Note: the PDK is modified. The flow below ran on ASAP7 with modified .lib files, in which the cells' delays, pin capacitances and power were randomly rescaled. The results are therefore not those of the original ASAP7. The other PDK files (.lef, .gds, wire RC) are unchanged.

--- config.mk ---
export PLATFORM = asap7
export DESIGN_NAME = video_sync_decoder_flat
export DESIGN_NICKNAME = d
export VERILOG_FILES = /design/src/rtl/video_sync_decoder_if.sv /design/src/rtl/video_sync_decoder.sv /design/src/flat_wrapper.sv
export SDC_FILE = /design/constraint.sdc
export NUM_CORES = 1
export LEC_CHECK = 0
export BUFFER_PORTS_ARGS = -buffer_cell BUFx2_ASAP7_75t_R
export CAP_MARGIN = 25
export CORE_MARGIN = 1.5
export CORE_UTILIZATION = 35
export CORNER = TC
export DETAILED_ROUTE_END_ITERATION = 16
export PLACE_DENSITY = 0.59
export SLEW_MARGIN = 40
export SYNTH_ARGS = -nofsm -noshare
export SYNTH_HDL_FRONTEND = slang
export SYNTH_SLANG_ARGS = --single-unit
export TC_NLDM_LIB_FILES = /design/modified/asap7sc7p5t_AO_RVT_TT_nldm_211120.lib /design/modified/asap7sc7p5t_INVBUF_RVT_TT_nldm_220122.lib /design/modified/asap7sc7p5t_OA_RVT_TT_nldm_211120.lib /design/modified/asap7sc7p5t_SIMPLE_RVT_TT_nldm_211120.lib /design/modified/asap7sc7p5t_SEQ_RVT_TT_nldm_220123.lib
--- constraint.sdc ---
# times in ps, capacitances in fF
create_clock -name clk_pix -period 1120 [get_ports clk_pix]
set_input_delay 168 -clock clk_pix [delete_from_list [all_inputs] [get_ports clk_pix]]
set_output_delay 168 -clock clk_pix [all_outputs]
set_load 3 [all_outputs]
--- src/rtl/video_sync_decoder_if.sv ---
// Pixel-stream bundle as driven onto display pins: sync, data enable and 8-bit RGB.
// The source side owns every signal; the decoder only observes.
interface video_sync_decoder_if;
    logic       hsync;
    logic       vsync;
    logic       de;
    logic [7:0] r;
    logic [7:0] g;
    logic [7:0] b;

    modport master (
        output hsync,
        output vsync,
        output de,
        output r,
        output g,
        output b
    );

    modport slave (
        input hsync,
        input vsync,
        input de,
        input r,
        input g,
        input b
    );
endinterface

--- src/rtl/video_sync_decoder.sv ---
// Receive-side video decoder: rebuilds sx/sy from de and vsync, measures active geometry, locks.
// Optional macro FRAME_CHECKSUM_EN adds a per-frame (r+g+b) checksum on frame_sum/sum_valid.
module video_sync_decoder #(
    parameter int unsigned CORDW       = 10,
    parameter int unsigned H_RES       = 640,
    parameter int unsigned V_RES       = 480,
    parameter bit          SYNC_ACT    = 1'b0,
    parameter int unsigned LOCK_FRAMES = 2
) (
    input  logic                clk_pix,
    input  logic                rst_pix,
    video_sync_decoder_if.slave vid,
    output logic [CORDW-1:0]    out_sx,
    output logic [CORDW-1:0]    out_sy,
    output logic                out_de,
    output logic [7:0]          out_r,
    output logic [7:0]          out_g,
    output logic [7:0]          out_b,
    output logic                line_start,
    output logic                frame_start,
    output logic                locked,
    output logic                timing_err,
`ifdef FRAME_CHECKSUM_EN
    output logic [15:0]         frame_sum,
    output logic                sum_valid,
`endif
    output logic [CORDW-1:0]    meas_w,
    output logic [CORDW-1:0]    meas_h
);

    typedef enum logic [1:0] {StIdle, StMeasure, StLocked} state_e;

    localparam logic [CORDW-1:0] CntMax     = {CORDW{1'b1}};
    localparam logic [CORDW-1:0] HRes       = CORDW'(H_RES);
    localparam logic [CORDW-1:0] VRes       = CORDW'(V_RES);
    localparam logic [3:0]       LockFrames = 4'(LOCK_FRAMES);

    // Registered copies of the sync/enable pins for edge detection
    logic vs_q;
    logic de_q;

    logic [CORDW-1:0] sx_q, sx_d;
    logic [CORDW-1:0] sy_q, sy_d;
    logic [CORDW-1:0] line_cnt_q, line_cnt_d;
    logic             first_line_q, first_line_d;
    logic             ls_q, ls_d;
    logic             fs_q, fs_d;
    logic [CORDW-1:0] meas_w_q, meas_w_d;
    logic [CORDW-1:0] meas_h_q, meas_h_d;
    logic             frame_bad_q, frame_bad_d;
    logic             out_de_q;
    logic [7:0]       out_r_q, out_g_q, out_b_q;

    state_e           state_q, state_d;
    logic [3:0]       good_q, good_d;
    logic             err_q, err_d;

    logic             vs_edge;
    logic             de_rise;
    logic             de_fall;
    logic [CORDW-1:0] run_len;
    logic [CORDW-1:0] line_base;
    logic             width_bad;
    logic             frame_is_bad;

    assign vs_edge = (vid.vsync == SYNC_ACT) && (vs_q != SYNC_ACT);
    assign de_rise = vid.de && !de_q;
    assign de_fall = !vid.de && de_q;

    // sx holds the last index of the run, so the run length is one more (saturating)
    assign run_len   = (sx_q == CntMax) ? CntMax : sx_q + 1'b1;
    assign width_bad = (run_len != HRes);
    assign line_base = vs_edge ? '0 : line_cnt_q;

    // A bad width closing in the same cycle as vsync is judged with this frame
    assign frame_is_bad = frame_bad_q || (de_fall && width_bad) || (line_cnt_q != VRes);

    always_comb begin
        sx_d         = sx_q;
        sy_d         = sy_q;
        line_cnt_d   = line_cnt_q;
        first_line_d = first_line_q;
        ls_d         = 1'b0;
        fs_d         = 1'b0;
        meas_w_d     = meas_w_q;
        meas_h_d     = meas_h_q;
        frame_bad_d  = frame_bad_q;

        if (vs_edge) begin
            line_cnt_d   = '0;
            first_line_d = 1'b1;
            meas_h_d     = line_cnt_q;
            frame_bad_d  = 1'b0;
        end

        if (de_rise) begin
            sx_d       = '0;
            ls_d       = 1'b1;
            line_cnt_d = (line_base == CntMax) ? CntMax : line_base + 1'b1;
            if (first_line_d) begin
                sy_d         = '0;
                fs_d         = 1'b1;
                first_line_d = 1'b0;
            end else if (sy_q != CntMax) begin
                sy_d = sy_q + 1'b1;
            end
        end else if (vid.de && (sx_q != CntMax)) begin
            sx_d = sx_q + 1'b1;
        end

        if (de_fall) begin
            meas_w_d = run_len;
            if (width_bad && !vs_edge) begin
                frame_bad_d = 1'b1;
            end
        end
    end

    always_comb begin
        state_d = state_q;
        good_d  = good_q;
        err_d   = 1'b0;

        if (de_fall && width_bad && (state_q == StLocked)) begin
            err_d = 1'b1;
        end

        if (vs_edge) begin
            unique case (state_q)
                StIdle: begin
                    // The frame before the first vsync is partial and never judged
                    state_d = StMeasure;
                    good_d  = '0;
                end
                StMeasure: begin
                    if (frame_is_bad) begin
                        good_d = '0;
                    end else begin
                        good_d = good_q + 4'd1;
                        if (good_d >= LockFrames) begin
                            state_d = StLocked;
                        end
                    end
                end
                StLocked: begin
                    if (frame_is_bad) begin
                        err_d   = 1'b1;
                        good_d  = '0;
                        state_d = StMeasure;
                    end
                end
                default: begin
                    state_d = StIdle;
                    good_d  = '0;
                end
            endcase
        end
    end

    always_ff @(posedge clk_pix) begin
        if (rst_pix) begin
            // Resetting to the active level keeps a vsync held through reset from faking an edge
            vs_q         <= SYNC_ACT;
            de_q         <= 1'b0;
            sx_q         <= '0;
            sy_q         <= '0;
            line_cnt_q   <= '0;
            first_line_q <= 1'b0;
            ls_q         <= 1'b0;
            fs_q         <= 1'b0;
            meas_w_q     <= '0;
            meas_h_q     <= '0;
            frame_bad_q  <= 1'b0;
            out_de_q     <= 1'b0;
            out_r_q      <= '0;
            out_g_q      <= '0;
            out_b_q      <= '0;
            state_q      <= StIdle;
            good_q       <= '0;
            err_q        <= 1'b0;
        end else begin
            vs_q         <= vid.vsync;
            de_q         <= vid.de;
            sx_q         <= sx_d;
            sy_q         <= sy_d;
            line_cnt_q   <= line_cnt_d;
            first_line_q <= first_line_d;
            ls_q         <= ls_d;
            fs_q         <= fs_d;
            meas_w_q     <= meas_w_d;
            meas_h_q     <= meas_h_d;
            frame_bad_q  <= frame_bad_d;
            out_de_q     <= vid.de;
            out_r_q      <= vid.r;
            out_g_q      <= vid.g;
            out_b_q      <= vid.b;
            state_q      <= state_d;
            good_q       <= good_d;
            err_q        <= err_d;
        end
    end

`ifdef FRAME_CHECKSUM_EN
    logic [15:0] acc_q, acc_d;
    logic [15:0] sum_q, sum_d;
    logic        sv_q, sv_d;
    logic [15:0] pix_sum;

    assign pix_sum = {8'd0, vid.r} + {8'd0, vid.g} + {8'd0, vid.b};

    // A pixel coinciding with the vsync edge belongs to the new frame
    always_comb begin
        acc_d = acc_q;
        sum_d = sum_q;
        sv_d  = 1'b0;
        if (vs_edge) begin
            sum_d = acc_q;
            sv_d  = (state_q != StIdle);
            acc_d = vid.de ? pix_sum : 16'd0;
        end else if (vid.de) begin
            acc_d = acc_q + pix_sum;
        end
    end

    always_ff @(posedge clk_pix) begin
        if (rst_pix) begin
            acc_q <= '0;
            sum_q <= '0;
            sv_q  <= 1'b0;
        end else begin
            acc_q <= acc_d;
            sum_q <= sum_d;
            sv_q  <= sv_d;
        end
    end

    assign frame_sum = sum_q;
    assign sum_valid = sv_q;
`endif

    assign out_sx      = sx_q;
    assign out_sy      = sy_q;
    assign out_de      = out_de_q;
    assign out_r       = out_r_q;
    assign out_g       = out_g_q;
    assign out_b       = out_b_q;
    assign line_start  = ls_q;
    assign frame_start = fs_q;
    assign locked      = (state_q == StLocked);
    assign timing_err  = err_q;
    assign meas_w      = meas_w_q;
    assign meas_h      = meas_h_q;

endmodule

--- src/flat_wrapper.sv ---
// flat-port wrapper written by rule: the top's interface ports become plain ports
module video_sync_decoder_flat 
#(
    parameter int unsigned CORDW       = 10,
    parameter int unsigned H_RES       = 640,
    parameter int unsigned V_RES       = 480,
    parameter bit          SYNC_ACT    = 1'b0,
    parameter int unsigned LOCK_FRAMES = 2
)
  (clk_pix, rst_pix, out_sx, out_sy, out_de, out_r, out_g, out_b, line_start, frame_start, locked, timing_err, meas_w, meas_h, vid_hsync, vid_vsync, vid_de, vid_r, vid_g, vid_b);
  video_sync_decoder_if vid_i ();
  input  logic clk_pix;
  input  logic rst_pix;
  output logic [CORDW-1:0] out_sx;
  output logic [CORDW-1:0] out_sy;
  output logic out_de;
  output logic [7:0] out_r;
  output logic [7:0] out_g;
  output logic [7:0] out_b;
  output logic line_start;
  output logic frame_start;
  output logic locked;
  output logic timing_err;
  output logic [CORDW-1:0] meas_w;
  output logic [CORDW-1:0] meas_h;
  input wire logic [$bits(vid_i.hsync)-1:0] vid_hsync;
  input wire logic [$bits(vid_i.vsync)-1:0] vid_vsync;
  input wire logic [$bits(vid_i.de)-1:0] vid_de;
  input wire logic [$bits(vid_i.r)-1:0] vid_r;
  input wire logic [$bits(vid_i.g)-1:0] vid_g;
  input wire logic [$bits(vid_i.b)-1:0] vid_b;
  assign vid_i.hsync = vid_hsync;
  assign vid_i.vsync = vid_vsync;
  assign vid_i.de = vid_de;
  assign vid_i.r = vid_r;
  assign vid_i.g = vid_g;
  assign vid_i.b = vid_b;
  video_sync_decoder #(.CORDW(CORDW), .H_RES(H_RES), .V_RES(V_RES), .SYNC_ACT(SYNC_ACT), .LOCK_FRAMES(LOCK_FRAMES)) u_core (.clk_pix(clk_pix), .rst_pix(rst_pix), .vid(vid_i), .out_sx(out_sx), .out_sy(out_sy), .out_de(out_de), .out_r(out_r), .out_g(out_g), .out_b(out_b), .line_start(line_start), .frame_start(frame_start), .locked(locked), .timing_err(timing_err), .meas_w(meas_w), .meas_h(meas_h));
endmodule
--- asap7_excerpts/config.mk ---
# Some lines of asap7/config.mk
# A value set with ?= is a default, which the design's own settings replace.
export DONT_USE_CELLS          = *x1p*_ASAP7* *xp*_ASAP7*
export DONT_USE_CELLS          += SDF* ICG*
export IO_PLACER_H             ?= M4
export IO_PLACER_V             ?= M5
export MIN_ROUTING_LAYER       ?= M2
export MIN_CLK_ROUTING_LAYER   ?= M4
export MAX_ROUTING_LAYER       ?= M7
--- asap7_excerpts/tech.lef ---
# Some lines of asap7/lef/asap7_tech_1x_201209.lef
LAYER M1
  TYPE ROUTING ;
  DIRECTION VERTICAL ;
  PITCH 0.036 ;
  WIDTH 0.018 ;
END M1
LAYER M2
  TYPE ROUTING ;
  DIRECTION HORIZONTAL ;
  WIDTH 0.018 ;
  PITCH 0.045 0.036 ;
END M2
LAYER M3
  TYPE ROUTING ;
  DIRECTION VERTICAL ;
  PITCH 0.036 ;
  WIDTH 0.018 ;
END M3
LAYER M4
  TYPE ROUTING ;
  DIRECTION HORIZONTAL ;
  PITCH 0.048 ;
  WIDTH 0.024 ;
END M4
LAYER M5
  TYPE ROUTING ;
  DIRECTION VERTICAL ;
  PITCH 0.048 ;
  WIDTH 0.024 ;
END M5
LAYER M6
  TYPE ROUTING ;
  DIRECTION HORIZONTAL ;
  PITCH 0.064 ;
  WIDTH 0.032 ;
END M6
LAYER M7
  TYPE ROUTING ;
  DIRECTION VERTICAL ;
  PITCH 0.064 ;
  WIDTH 0.032 ;
  TYPE ROUTING ;
  DIRECTION VERTICAL ;
END M7
# Some lines of asap7/lef/asap7sc7p5t_28_R_1x_220121a.lef
SITE asap7sc7p5t
  CLASS CORE ;
  SIZE 0.054 BY 0.270 ;
END asap7sc7p5t
--- asap7_excerpts/setRC.tcl ---
# Some lines of asap7/setRC.tcl
# kohm/um and fF/um, for estimates until the routed wires are extracted.
set_layer_rc -layer M2 -resistance 4.62311E-02 -capacitance 1.84542E-01
set_layer_rc -layer M3 -resistance 3.63251E-02 -capacitance 1.53955E-01
set_layer_rc -layer M4 -resistance 2.03083E-02 -capacitance 1.89434E-01
set_layer_rc -layer M5 -resistance 1.93005E-02 -capacitance 1.71593E-01
set_layer_rc -layer M6 -resistance 1.18619E-02 -capacitance 1.76146E-01
set_layer_rc -layer M7 -resistance 1.25311E-02 -capacitance 1.47030E-01
set_wire_rc -signal -resistance 3.23151E-02 -capacitance 1.73323E-01
set_wire_rc -clock -resistance 5.13971E-02 -capacitance 1.44549E-01
--- asap7_excerpts/modified/cells.lib ---
/* modified .lib: these are not the original PDK's values */
/* An excerpt, not the whole library; the values are the modified ones that the flow read. Cells:
   for some kinds of gate, the type with the most total area after synthesis. Some cells of the
   worst setup path after layout are included. Some of that path's arcs have their delay table, with
   only the index points near the path's slews and loads. Where several tables fit an arc's edges,
   the slowest sets its delay; tables that set no delay on this path are left out. Further tables
   are examples, with their first few index points only. Units and nominal conditions, the same in
   each file, are given once. Other cells, attributes and tables are omitted. */
/* /design/modified/asap7sc7p5t_AO_RVT_TT_nldm_211120.lib (modified) */
library (asap7sc7p5t_AO_RVT_TT_nldm_211120) {
  delay_model : table_lookup;
  capacitive_load_unit (1,ff);
  leakage_power_unit : "1pW";
  time_unit : "1ps";
  voltage_unit : "1V";
  nom_voltage : 0.7;
  lu_table_template (delay_template_7x7_x1) {
    variable_1 : input_net_transition;
    variable_2 : total_output_net_capacitance;
  }
  cell (AO221x1_ASAP7_75t_R) {
    area : 0.1458;
    leakage_power () {
      value : 58.035;
    }
    pin (Y) {
      direction : output;
      function : "(A1 * A2) + (B1 * B2) + (C)";
      max_capacitance : 46.08;
      timing () {
        related_pin : "A1";
        timing_sense : positive_unate;
        timing_type : combinational;
        cell_rise (delay_template_7x7_x1) {
          index_1 ("5, 10");
          index_2 ("0.72, 1.44, 2.88");
          values ( \
            "22.4559, 25.7932, 31.5152", \
            "23.7195, 27.0539, 32.7754" \
          );
        }
      }
    }
    pin (A1) {
      direction : input;
      capacitance : 0.637078;
    }
    pin (A2) {
      direction : input;
      capacitance : 0.590768;
    }
    pin (B1) {
      direction : input;
      capacitance : 0.699079;
    }
    pin (B2) {
      direction : input;
      capacitance : 0.654688;
    }
    pin (C) {
      direction : input;
      capacitance : 0.650238;
    }
  }
}
/* /design/modified/asap7sc7p5t_INVBUF_RVT_TT_nldm_220122.lib (modified) */
library (asap7sc7p5t_INVBUF_RVT_TT_nldm_211120) {
  lu_table_template (delay_template_7x7_x1) {
    variable_1 : input_net_transition;
    variable_2 : total_output_net_capacitance;
  }
  power_lut_template (power_template_7x7_x1) {
    variable_1 : input_transition_time;
    variable_2 : total_output_net_capacitance;
  }
  cell (BUFx2_ASAP7_75t_R) {
    area : 0.0729;
    leakage_power () {
      value : 83.2199;
    }
    pin (Y) {
      direction : output;
      function : "A";
      max_capacitance : 92.16;
      timing () {
        related_pin : "A";
        timing_sense : positive_unate;
        timing_type : combinational;
        cell_rise (delay_template_7x7_x1) {
          index_1 ("5, 10");
          index_2 ("2.88, 5.76, 11.52");
          values ( \
            "16.1908, 20.9678, 30.1131", \
            "17.5564, 22.4209, 31.5118" \
          );
        }
      }
    }
    pin (A) {
      direction : input;
      capacitance : 0.507565;
    }
  }
  cell (INVx1_ASAP7_75t_R) {
    area : 0.04374;
    leakage_power () {
      value : 32.23;
    }
    pin (Y) {
      direction : output;
      function : "!A";
      max_capacitance : 46.08;
      timing () {
        related_pin : "A";
        timing_sense : negative_unate;
        timing_type : combinational;
        cell_rise (delay_template_7x7_x1) {
          index_1 ("5, 10, 20");
          index_2 ("0.72, 1.44, 2.88");
          values ( \
            "7.80508, 11.1206, 17.6003", \
            "9.83028, 13.126, 19.5636", \
            "13.1003, 17.2535, 23.916" \
          );
        }
      }
      internal_power () {
        related_pin : "A";
        rise_power (power_template_7x7_x1) {
          index_1 ("5, 10, 20");
          index_2 ("0.72, 1.44, 2.88");
          values ( \
            "0.127655, 0.130995, 0.133251", \
            "0.122049, 0.1252, 0.126165", \
            "0.120083, 0.122075, 0.126035" \
          );
        }
      }
    }
    pin (A) {
      direction : input;
      capacitance : 0.781109;
    }
  }
}
/* /design/modified/asap7sc7p5t_OA_RVT_TT_nldm_211120.lib (modified) */
library (asap7sc7p5t_OA_RVT_TT_nldm_211120) {
  lu_table_template (delay_template_7x7_x1) {
    variable_1 : input_net_transition;
    variable_2 : total_output_net_capacitance;
  }
  cell (OA211x2_ASAP7_75t_R) {
    area : 0.11664;
    leakage_power () {
      value : 114.081;
    }
    pin (Y) {
      direction : output;
      function : "(A1 * B * C) + (A2 * B * C)";
      max_capacitance : 92.16;
    }
    pin (A1) {
      direction : input;
      capacitance : 0.624758;
    }
    pin (A2) {
      direction : input;
      capacitance : 0.661642;
    }
    pin (B) {
      direction : input;
      capacitance : 0.504079;
    }
    pin (C) {
      direction : input;
      capacitance : 0.517701;
    }
  }
  cell (OA21x2_ASAP7_75t_R) {
    area : 0.10206;
    pin (Y) {
      direction : output;
      function : "(A1 * B) + (A2 * B)";
      max_capacitance : 92.16;
      timing () {
        related_pin : "B";
        timing_sense : positive_unate;
        timing_type : combinational;
        when : "(A1 * !A2)";
        cell_fall (delay_template_7x7_x1) {
          index_1 ("80, 160");
          index_2 ("1.44, 2.88, 5.76");
          values ( \
            "32.3742, 35.3087, 40.1318", \
            "42.4039, 45.6878, 50.8402" \
          );
        }
      }
    }
    pin (A1) {
      direction : input;
      capacitance : 0.709996;
    }
    pin (A2) {
      direction : input;
      capacitance : 0.74866;
    }
    pin (B) {
      direction : input;
      capacitance : 0.732997;
    }
  }
}
/* /design/modified/asap7sc7p5t_SIMPLE_RVT_TT_nldm_211120.lib (modified) */
library (asap7sc7p5t_SIMPLE_RVT_TT_nldm_211120) {
  lu_table_template (delay_template_7x7_x1) {
    variable_1 : input_net_transition;
    variable_2 : total_output_net_capacitance;
  }
  power_lut_template (power_template_7x7_x1) {
    variable_1 : input_transition_time;
    variable_2 : total_output_net_capacitance;
  }
  cell (AND2x2_ASAP7_75t_R) {
    area : 0.08748;
    leakage_power () {
      value : 62.9101;
    }
    pin (Y) {
      direction : output;
      function : "(A * B)";
      max_capacitance : 92.16;
      timing () {
        related_pin : "A";
        timing_sense : positive_unate;
        timing_type : combinational;
        cell_rise (delay_template_7x7_x1) {
          index_1 ("5, 10, 20");
          index_2 ("1.44, 2.88");
          values ( \
            "15.8935, 18.8242", \
            "16.8842, 19.8061", \
            "18.7724, 21.6893" \
          );
        }
      }
      internal_power () {
        related_pin : "B";
        rise_power (power_template_7x7_x1) {
          index_1 ("5, 10, 20");
          index_2 ("1.44, 2.88, 5.76");
          values ( \
            "0.159338, 0.166552, 0.173938", \
            "0.156261, 0.163395, 0.170951", \
            "0.150717, 0.154857, 0.161447" \
          );
        }
      }
    }
    pin (A) {
      direction : input;
      capacitance : 0.541325;
    }
    pin (B) {
      direction : input;
      capacitance : 0.589481;
    }
  }
  cell (NAND2x1_ASAP7_75t_R) {
    area : 0.08748;
    leakage_power () {
      value : 59.3031;
    }
    pin (Y) {
      direction : output;
      function : "(!A) + (!B)";
      max_capacitance : 46.08;
      timing () {
        related_pin : "B";
        timing_sense : negative_unate;
        timing_type : combinational;
        cell_fall (delay_template_7x7_x1) {
          index_1 ("20, 40, 80, 160");
          index_2 ("11.52, 23.04");
          values ( \
            "34.3265, 61.0062", \
            "39.9614, 66.5473", \
            "50.8746, 77.3055", \
            "66.7919, 99.2048" \
          );
        }
      }
    }
    pin (A) {
      direction : input;
      capacitance : 1.12881;
    }
    pin (B) {
      direction : input;
      capacitance : 1.12898;
    }
  }
  cell (NOR2x1_ASAP7_75t_R) {
    area : 0.08748;
    leakage_power () {
      value : 28.722;
    }
    pin (Y) {
      direction : output;
      function : "(!A * !B)";
      max_capacitance : 46.08;
      timing () {
        related_pin : "B";
        timing_sense : negative_unate;
        timing_type : combinational;
        cell_rise (delay_template_7x7_x1) {
          index_1 ("5, 10, 20");
          index_2 ("0.72, 1.44");
          values ( \
            "7.48014, 10.1582", \
            "8.83924, 11.5838", \
            "11.1729, 14.4009" \
          );
        }
      }
    }
    pin (A) {
      direction : input;
      capacitance : 1.19162;
    }
    pin (B) {
      direction : input;
      capacitance : 1.21044;
    }
  }
  cell (OR3x1_ASAP7_75t_R) {
    area : 0.08748;
    leakage_power () {
      value : 36.551;
    }
    pin (Y) {
      direction : output;
      function : "(A) + (B) + (C)";
      max_capacitance : 46.08;
    }
    pin (A) {
      direction : input;
      capacitance : 0.721641;
    }
    pin (B) {
      direction : input;
      capacitance : 0.674736;
    }
    pin (C) {
      direction : input;
      capacitance : 0.675085;
    }
  }
  cell (OR5x1_ASAP7_75t_R) {
    area : 0.11664;
    pin (Y) {
      direction : output;
      function : "(A) + (B) + (C) + (D) + (E)";
      max_capacitance : 46.08;
      timing () {
        related_pin : "E";
        timing_sense : positive_unate;
        timing_type : combinational;
        cell_fall (delay_template_7x7_x1) {
          index_1 ("40, 80");
          index_2 ("2.88, 5.76");
          values ( \
            "67.8966, 80.5845", \
            "73.2816, 86.0862" \
          );
        }
      }
    }
    pin (A) {
      direction : input;
      capacitance : 0.630326;
    }
    pin (B) {
      direction : input;
      capacitance : 0.572994;
    }
    pin (C) {
      direction : input;
      capacitance : 0.570967;
    }
    pin (D) {
      direction : input;
      capacitance : 0.571736;
    }
    pin (E) {
      direction : input;
      capacitance : 0.617252;
    }
  }
  cell (XNOR2x2_ASAP7_75t_R) {
    area : 0.16038;
    leakage_power () {
      value : 82.7879;
    }
    pin (Y) {
      direction : output;
      function : "(A * B) + (!A * !B)";
      max_capacitance : 92.16;
      timing () {
        related_pin : "A";
        timing_sense : positive_unate;
        timing_type : combinational;
        when : "B";
        cell_rise (delay_template_7x7_x1) {
          index_1 ("5, 10");
          index_2 ("1.44, 2.88");
          values ( \
            "27.7067, 32.3826", \
            "29.1675, 33.8428" \
          );
        }
      }
    }
    pin (A) {
      direction : input;
      capacitance : 0.904569;
    }
    pin (B) {
      direction : input;
      capacitance : 0.874524;
    }
  }
}
/* /design/modified/asap7sc7p5t_SEQ_RVT_TT_nldm_220123.lib (modified) */
library (asap7sc7p5t_SEQ_RVT_TT_nldm_220123) {
  lu_table_template (delay_template_7x7) {
    variable_1 : input_net_transition;
    variable_2 : total_output_net_capacitance;
  }
  power_lut_template (passive_power_template_7x1) {
    variable_1 : input_transition_time;
  }
  cell (DFFHQNx1_ASAP7_75t_R) {
    area : 0.2916;
    leakage_power () {
      value : 85.0027;
    }
    pin (QN) {
      direction : output;
      function : "IQN";
      max_capacitance : 46.08;
      timing () {
        related_pin : "CLK";
        timing_sense : non_unate;
        timing_type : rising_edge;
        cell_rise (delay_template_7x7) {
          index_1 ("5, 10, 20");
          index_2 ("0.72, 1.44");
          values ( \
            "53.4496, 59.0047", \
            "55.4169, 60.9783", \
            "59.1313, 64.6943" \
          );
        }
      }
    }
    pin (CLK) {
      direction : input;
      capacitance : 0.569683;
      internal_power () {
        when : "(!D * !QN)";
        fall_power (passive_power_template_7x1) {
          index_1 ("5, 10");
          values ( \
            "0.430378, 0.427804" \
          );
        }
      }
    }
    pin (D) {
      direction : input;
      capacitance : 0.670586;
    }
    ff (IQN,IQNN) {
      clocked_on : "CLK";
      next_state : "!D";
    }
  }
}
Results with the modified .lib:
### Cells and area after synthesis, for the excerpt's cell types

Instances and area
* DFFHQNx1: count 87, total area 25.369 um^2
* INVx1: count 95, total area 4.155 um^2
* AND2x2: count 33, total area 2.887 um^2
* BUFx2: count 28, total area 2.041 um^2
* NAND2x1: count 23, total area 2.012 um^2
* OR3x1: count 22, total area 1.925 um^2
* OA211x2: count 16, total area 1.866 um^2
* XNOR2x2: count 11, total area 1.764 um^2
* OA21x2: count 16, total area 1.633 um^2
* AO221x1: count 8, total area 1.166 um^2
* NOR2x1: count 9, total area 0.787 um^2
* OR5x1: count 6, total area 0.700 um^2
* types not in the excerpt (17): count 93, total area 9.710 um^2
* all cells: count 447, total area 56.016 um^2

### Slew, load and delay along the final worst setup path

With extracted wires. A load is pins plus wire; the timer also models wire resistance, so a delay can differ from the table's value at that load.

* path type: input-to-reg
* arrival at the input port: 168.0 ps

Arcs
* BUFx2: arc A->Y, transitions rise->rise, wire delay to the input 0.0 ps, input slew 0.1 ps, output load 11.44 fF, cell delay 27.4 ps, output arrival 195.5 ps
* NAND2x1: arc B->Y, transitions rise->fall, wire delay to the input 2.3 ps, input slew 45.7 ps, output load 12.84 fF, cell delay 43.8 ps, output arrival 241.7 ps
* OR4x1: arc C->Y, transitions fall->fall, wire delay to the input 2.0 ps, input slew 74.2 ps, output load 4.44 fF, cell delay 69.5 ps, output arrival 313.1 ps
* OR5x1: arc E->Y, transitions fall->fall, wire delay to the input 0.4 ps, input slew 44.9 ps, output load 3.38 fF, cell delay 70.6 ps, output arrival 384.2 ps
* OR3x1: arc C->Y, transitions fall->fall, wire delay to the input 0.2 ps, input slew 39.3 ps, output load 10.21 fF, cell delay 72.9 ps, output arrival 457.3 ps
* OA21x2: arc B->Y, transitions fall->fall, wire delay to the input 2.5 ps, input slew 86.2 ps, output load 1.31 fF, cell delay 32.8 ps, output arrival 492.7 ps
* NOR2x1: arc B->Y, transitions fall->rise, wire delay to the input 0.1 ps, input slew 10.8 ps, output load 0.73 fF, cell delay 9.1 ps, output arrival 501.9 ps

* data arrival time: 501.9 ps
* data required time: 1155.3 ps
* slack: 653.4 ps

Results with the modified .lib:
==> impl_metrics.env <==
export IMPL_grt_start_max_net_pins=39
export IMPL_worstReg2RegStart="u_core.de_q$_SDFF_PP0_"
export IMPL_cts_sinks=87
export IMPL_groute_usage_overall_pct=5.39
export IMPL_synth_seq_cells=87
export IMPL_cts_setup_buffers=0
export IMPL_fillerInstances=828
export IMPL_routed_via_count=3733
export IMPL_clkLatencyLatePin_ps=51
export IMPL_detailed_place_hpwl_um=780
export IMPL_largest_stage_delay_on_the_critical_path_ps=73
export IMPL_layout_core_utilization_pct=41.6
export IMPL_antenna_cells=0
export IMPL_vdd_ir_drop_worst_mv=0.572
export IMPL_detail_route_antenna_nets=0
export IMPL_cts_hold_buf=0
export IMPL_switching_share_pct=33.6
export IMPL_holdCritPathClass="reg2reg"
export IMPL_tritoncts_num_buffers=9
export IMPL_layout_area_overhead_vs_synth_pct=16.6
export IMPL_layout_cells_most_common_list="BUFx2_ASAP7_75t_R, INVx1_ASAP7_75t_R, DFFHQNx1_ASAP7_75t_R, AND2x2_ASAP7_75t_R, NAND2x1_ASAP7_75t_R"
export IMPL_rsz_0062_raised_after_global_routing="false"
export IMPL_synthesis_yosys_warnings=1
export IMPL_crit_path_max_fanout=15
export IMPL_globalRoute_totalOverflow=0
export IMPL_yosys_most_used_dff="DFFHQNx1_ASAP7_75t_R"
export IMPL_route_detailed_wl_per_inst_um=1.69
export IMPL_net_switching_power_uw=48.2
export IMPL_holdCritStartpoint="u_core.good_q[3]$_SDFFE_PP0P_"
export IMPL_die_area_um2=245
export IMPL_fin_crit_ps=467
export IMPL_setup_worst_path_class="in2reg"
export IMPL_finalClockSkew_ps=3.39
export IMPL_cp_data_required_time_ps=1155
export IMPL_num_io_pins=98
export IMPL_report_final_setup_viol=0
export IMPL_die_span_in_y_um=15.7
export IMPL_cell_internal_power_uw=95.4
export IMPL_finalSetupTns_ps=0
export IMPL_worst_setup_path_end_kind="register"
export IMPL_syn_cell_area_um2=56.0
export IMPL_htree_levels=3
export IMPL_fin_crit_sh_pct=41.7
export IMPL_chipWidth_um=15.7
export IMPL_leakagePower_nw=29.6
export IMPL_pwr_share_comb_pct=13.4
export IMPL_route_final_wire_length_um=1060
export IMPL_slew_headroom_pct=61.7
export IMPL_critical_path_launch_point_type="input pin"
export IMPL_hold_depth=1
export IMPL_number_of_max_slew_violations_in_the_final_report=0
export IMPL_synth_top_area_share_pct=45.3
export IMPL_clkPwrFrac_pct=35.5
export IMPL_hold_end="u_core.good_q[3]$_SDFFE_PP0P_"
export IMPL_std_cell_rows=46
export IMPL_first_iter_violations=83
export IMPL_syn_avg_cell_area_um2=0.125
export IMPL_placement_io_buffers=96
export IMPL_synthDominantAreaCellType="DFFHQNx1_ASAP7_75t_R"
export IMPL_synth_fp_nets=476
export IMPL_cts_root_buf="BUFx4_ASAP7_75t_R"
export IMPL_r2r_cells=6
export IMPL_ys_top_cells_by_area="DFFHQNx1_ASAP7_75t_R, INVx1_ASAP7_75t_R, AND2x2_ASAP7_75t_R"
export IMPL_critical_path_slowest_cell="OR3x1_ASAP7_75t_R"
export IMPL_final_nets=556
export IMPL_final_layout_size_suffix_gt1_share_pct=40.0
export IMPL_floorplan_initialDensity_pct=35.7
export IMPL_run_status="completed"
export IMPL_seq_area_frac_synth_pct=45.3
export IMPL_firstDrtPassIters=3
export IMPL_cts_repair_resize_count=0
export IMPL_final_common_cell="BUFx2_ASAP7_75t_R"
export IMPL_via_count_of_the_first_global_routing_pass=3622
export IMPL_tritoncts="built"
export IMPL_power_sequential_fraction_pct=51.0
export IMPL_drc_errors=0
export IMPL_clock_tree_buffer_depth=2
export IMPL_hold_viol=0
export IMPL_core_area_um2=157
export IMPL_syn_instance_count=447
export IMPL_synth_async_sr_flop_share_pct=0
export IMPL_maxClockFrequency_ghz=2.14
export IMPL_r2r_end="u_core.line_cnt_q[2]$_SDFF_PP0_"
export IMPL_grt_pass1_wl_um=1720
export IMPL_timing_worst_slew_pin_value_ps=123
export IMPL_maxCapViolations=0
export IMPL_regToRegSetupSlack_ps=705
export IMPL_gpl_final_weighted_congestion=0.530
export IMPL_cts_reportedPaths_clkPinSlew_ps=22
export IMPL_critical_path_cell_chain="BUFx2 -> NAND2x1 -> OR4x1 -> OR5x1 -> OR3x1 -> OA21x2 -> NOR2x1"
export IMPL_crit_arrival_ps=502
export IMPL_cellPowerDensity_nw_per_um2=2200
export IMPL_vias_per_cell=5.98
export IMPL_synth_lib_cells_used_distinct=29
==> cells by family after synthesis <==
| logic type | Yosys count | synth area share [%] |
|---|---|---|
| AND/OR/NAND/NOR | 142 | 23.2 |
| AO/OA/AOI/OAI | 81 | 16.6 |
| buffers and inverters | 125 | 11.4 |
| flip-flops | 87 | 45.3 |
| XOR/XNOR | 12 | 3.44 |
==> power by group through the flow <==
stage	Combinational, mW	Clock, mW	Sequential [mW]
6_report	0.0193	0.0511	0.0733
5_1_grt	0.0205	0.0551	0.0735
4_1_cts	0.0196	0.0524	0.0733
3_5_place_dp	0.0195	0	0.0761
3_3_place_gp	0.0194	0	0.0761
2_1_floorplan	0.0159	0	0.0751
==> final cells by class <==
type | count | area (um^2) | share of cell area (%)
clock buffers | 14 | 1.47 | 2.25
repair buffers | 98 | 7.17 | 11.0
inverters | 96 | 4.21 | 6.45
well taps | 92 | 2.68 | 4.11
clock inverters | 2 | 0.160 | 0.246
flip-flops and latches | 87 | 25.4 | 38.8
multi-input cells | 235 | 24.2 | 37.1
==> synth_stat cells, types with 11 or more instances <==
cell / instances
NAND2x1_ASAP7_75t_R: 23
XNOR2x2_ASAP7_75t_R: 11
OA211x2_ASAP7_75t_R: 16
OAI21x1_ASAP7_75t_R: 14
BUFx2_ASAP7_75t_R: 28
OA21x2_ASAP7_75t_R: 16
AND2x2_ASAP7_75t_R: 33
INVx1_ASAP7_75t_R: 95
OR2x2_ASAP7_75t_R: 16
AO21x1_ASAP7_75t_R: 13
OR3x1_ASAP7_75t_R: 22
DFFHQNx1_ASAP7_75t_R: 87
AND3x1_ASAP7_75t_R: 11
OR4x1_ASAP7_75t_R: 16
==> stage by stage <==
step | setup slack, ps | hold slack [ps] | power (mW) | cell area, um^2 | instances
global placement | 597 | 63.4 | 0.0955 | 63.7 | 608
finish | 653 | 63.7 | 0.144 | 65.3 | 624
global route | 646 | 66.2 | 0.149 | 65.3 | 624
detailed placement | 595 | 64.0 | 0.0956 | 63.7 | 608
CTS | 656 | 63.9 | 0.145 | 65.3 | 624
floorplan | 699 | 61.7 | 0.0910 | 56.0 | 447
==> state kept, by name (all words and copies together) (netlist names) <==
| register | cells |
|---|---|
| u_core.de_q | 1 |
| u_core.first_line_q | 1 |
| u_core.frame_bad_q | 1 |
| u_core.frame_start | 1 |
| u_core.good_q | 4 |
| u_core.line_cnt_q | 10 |
| u_core.line_start | 1 |
| u_core.meas_h | 10 |
| u_core.meas_w | 10 |
| u_core.out_b | 8 |
| u_core.out_g | 8 |
| u_core.out_r | 8 |
| u_core.out_sx | 10 |
| u_core.out_sy | 10 |
| u_core.state_q | 2 |
| u_core.timing_err | 1 |
| u_core.vs_q | 1 |
==> worst max-delay path: cells and delay by family <==
kind                   cells  cell delay [ps]
AOI/OAI and AO/OA          1               33
and+or+nand+nor            5              266
buffers and inverters      1               27
==> how the worst max path moves through the flow <==
stage	depth (start not counted)	startpoint	slack [ps]	to
after global placement	7	vid_de	597	u_core.line_cnt_q[2]$_SDFF_PP0_
final	7	vid_de	653	u_core.line_cnt_q[6]$_SDFF_PP0_
after CTS	7	vid_de	656	u_core.line_cnt_q[4]$_SDFF_PP0_
after detailed placement	7	vid_de	595	u_core.line_cnt_q[6]$_SDFF_PP0_
after global routing	7	vid_de	646	u_core.line_cnt_q[2]$_SDFF_PP0_
after floorplan	7	vid_de	699	u_core.line_cnt_q[2]$_SDFF_PP0_
==> layer usage <==
| layer | track usage, % | up-vias | wire [um] |
|---|---|---|---|
| M1 | - | 1591 | - |
| M2 | 12.7 | 1919 | 472 |
| M3 | 9.43 | 169 | 443 |
| M4 | 2.10 | 54 | 89 |
| M5 | 2.31 | 0 | 52 |
| M6 | 0 | 0 | 0 |
| M7 | 0 | - | 0 |
(Power assumes the default switching activity.)
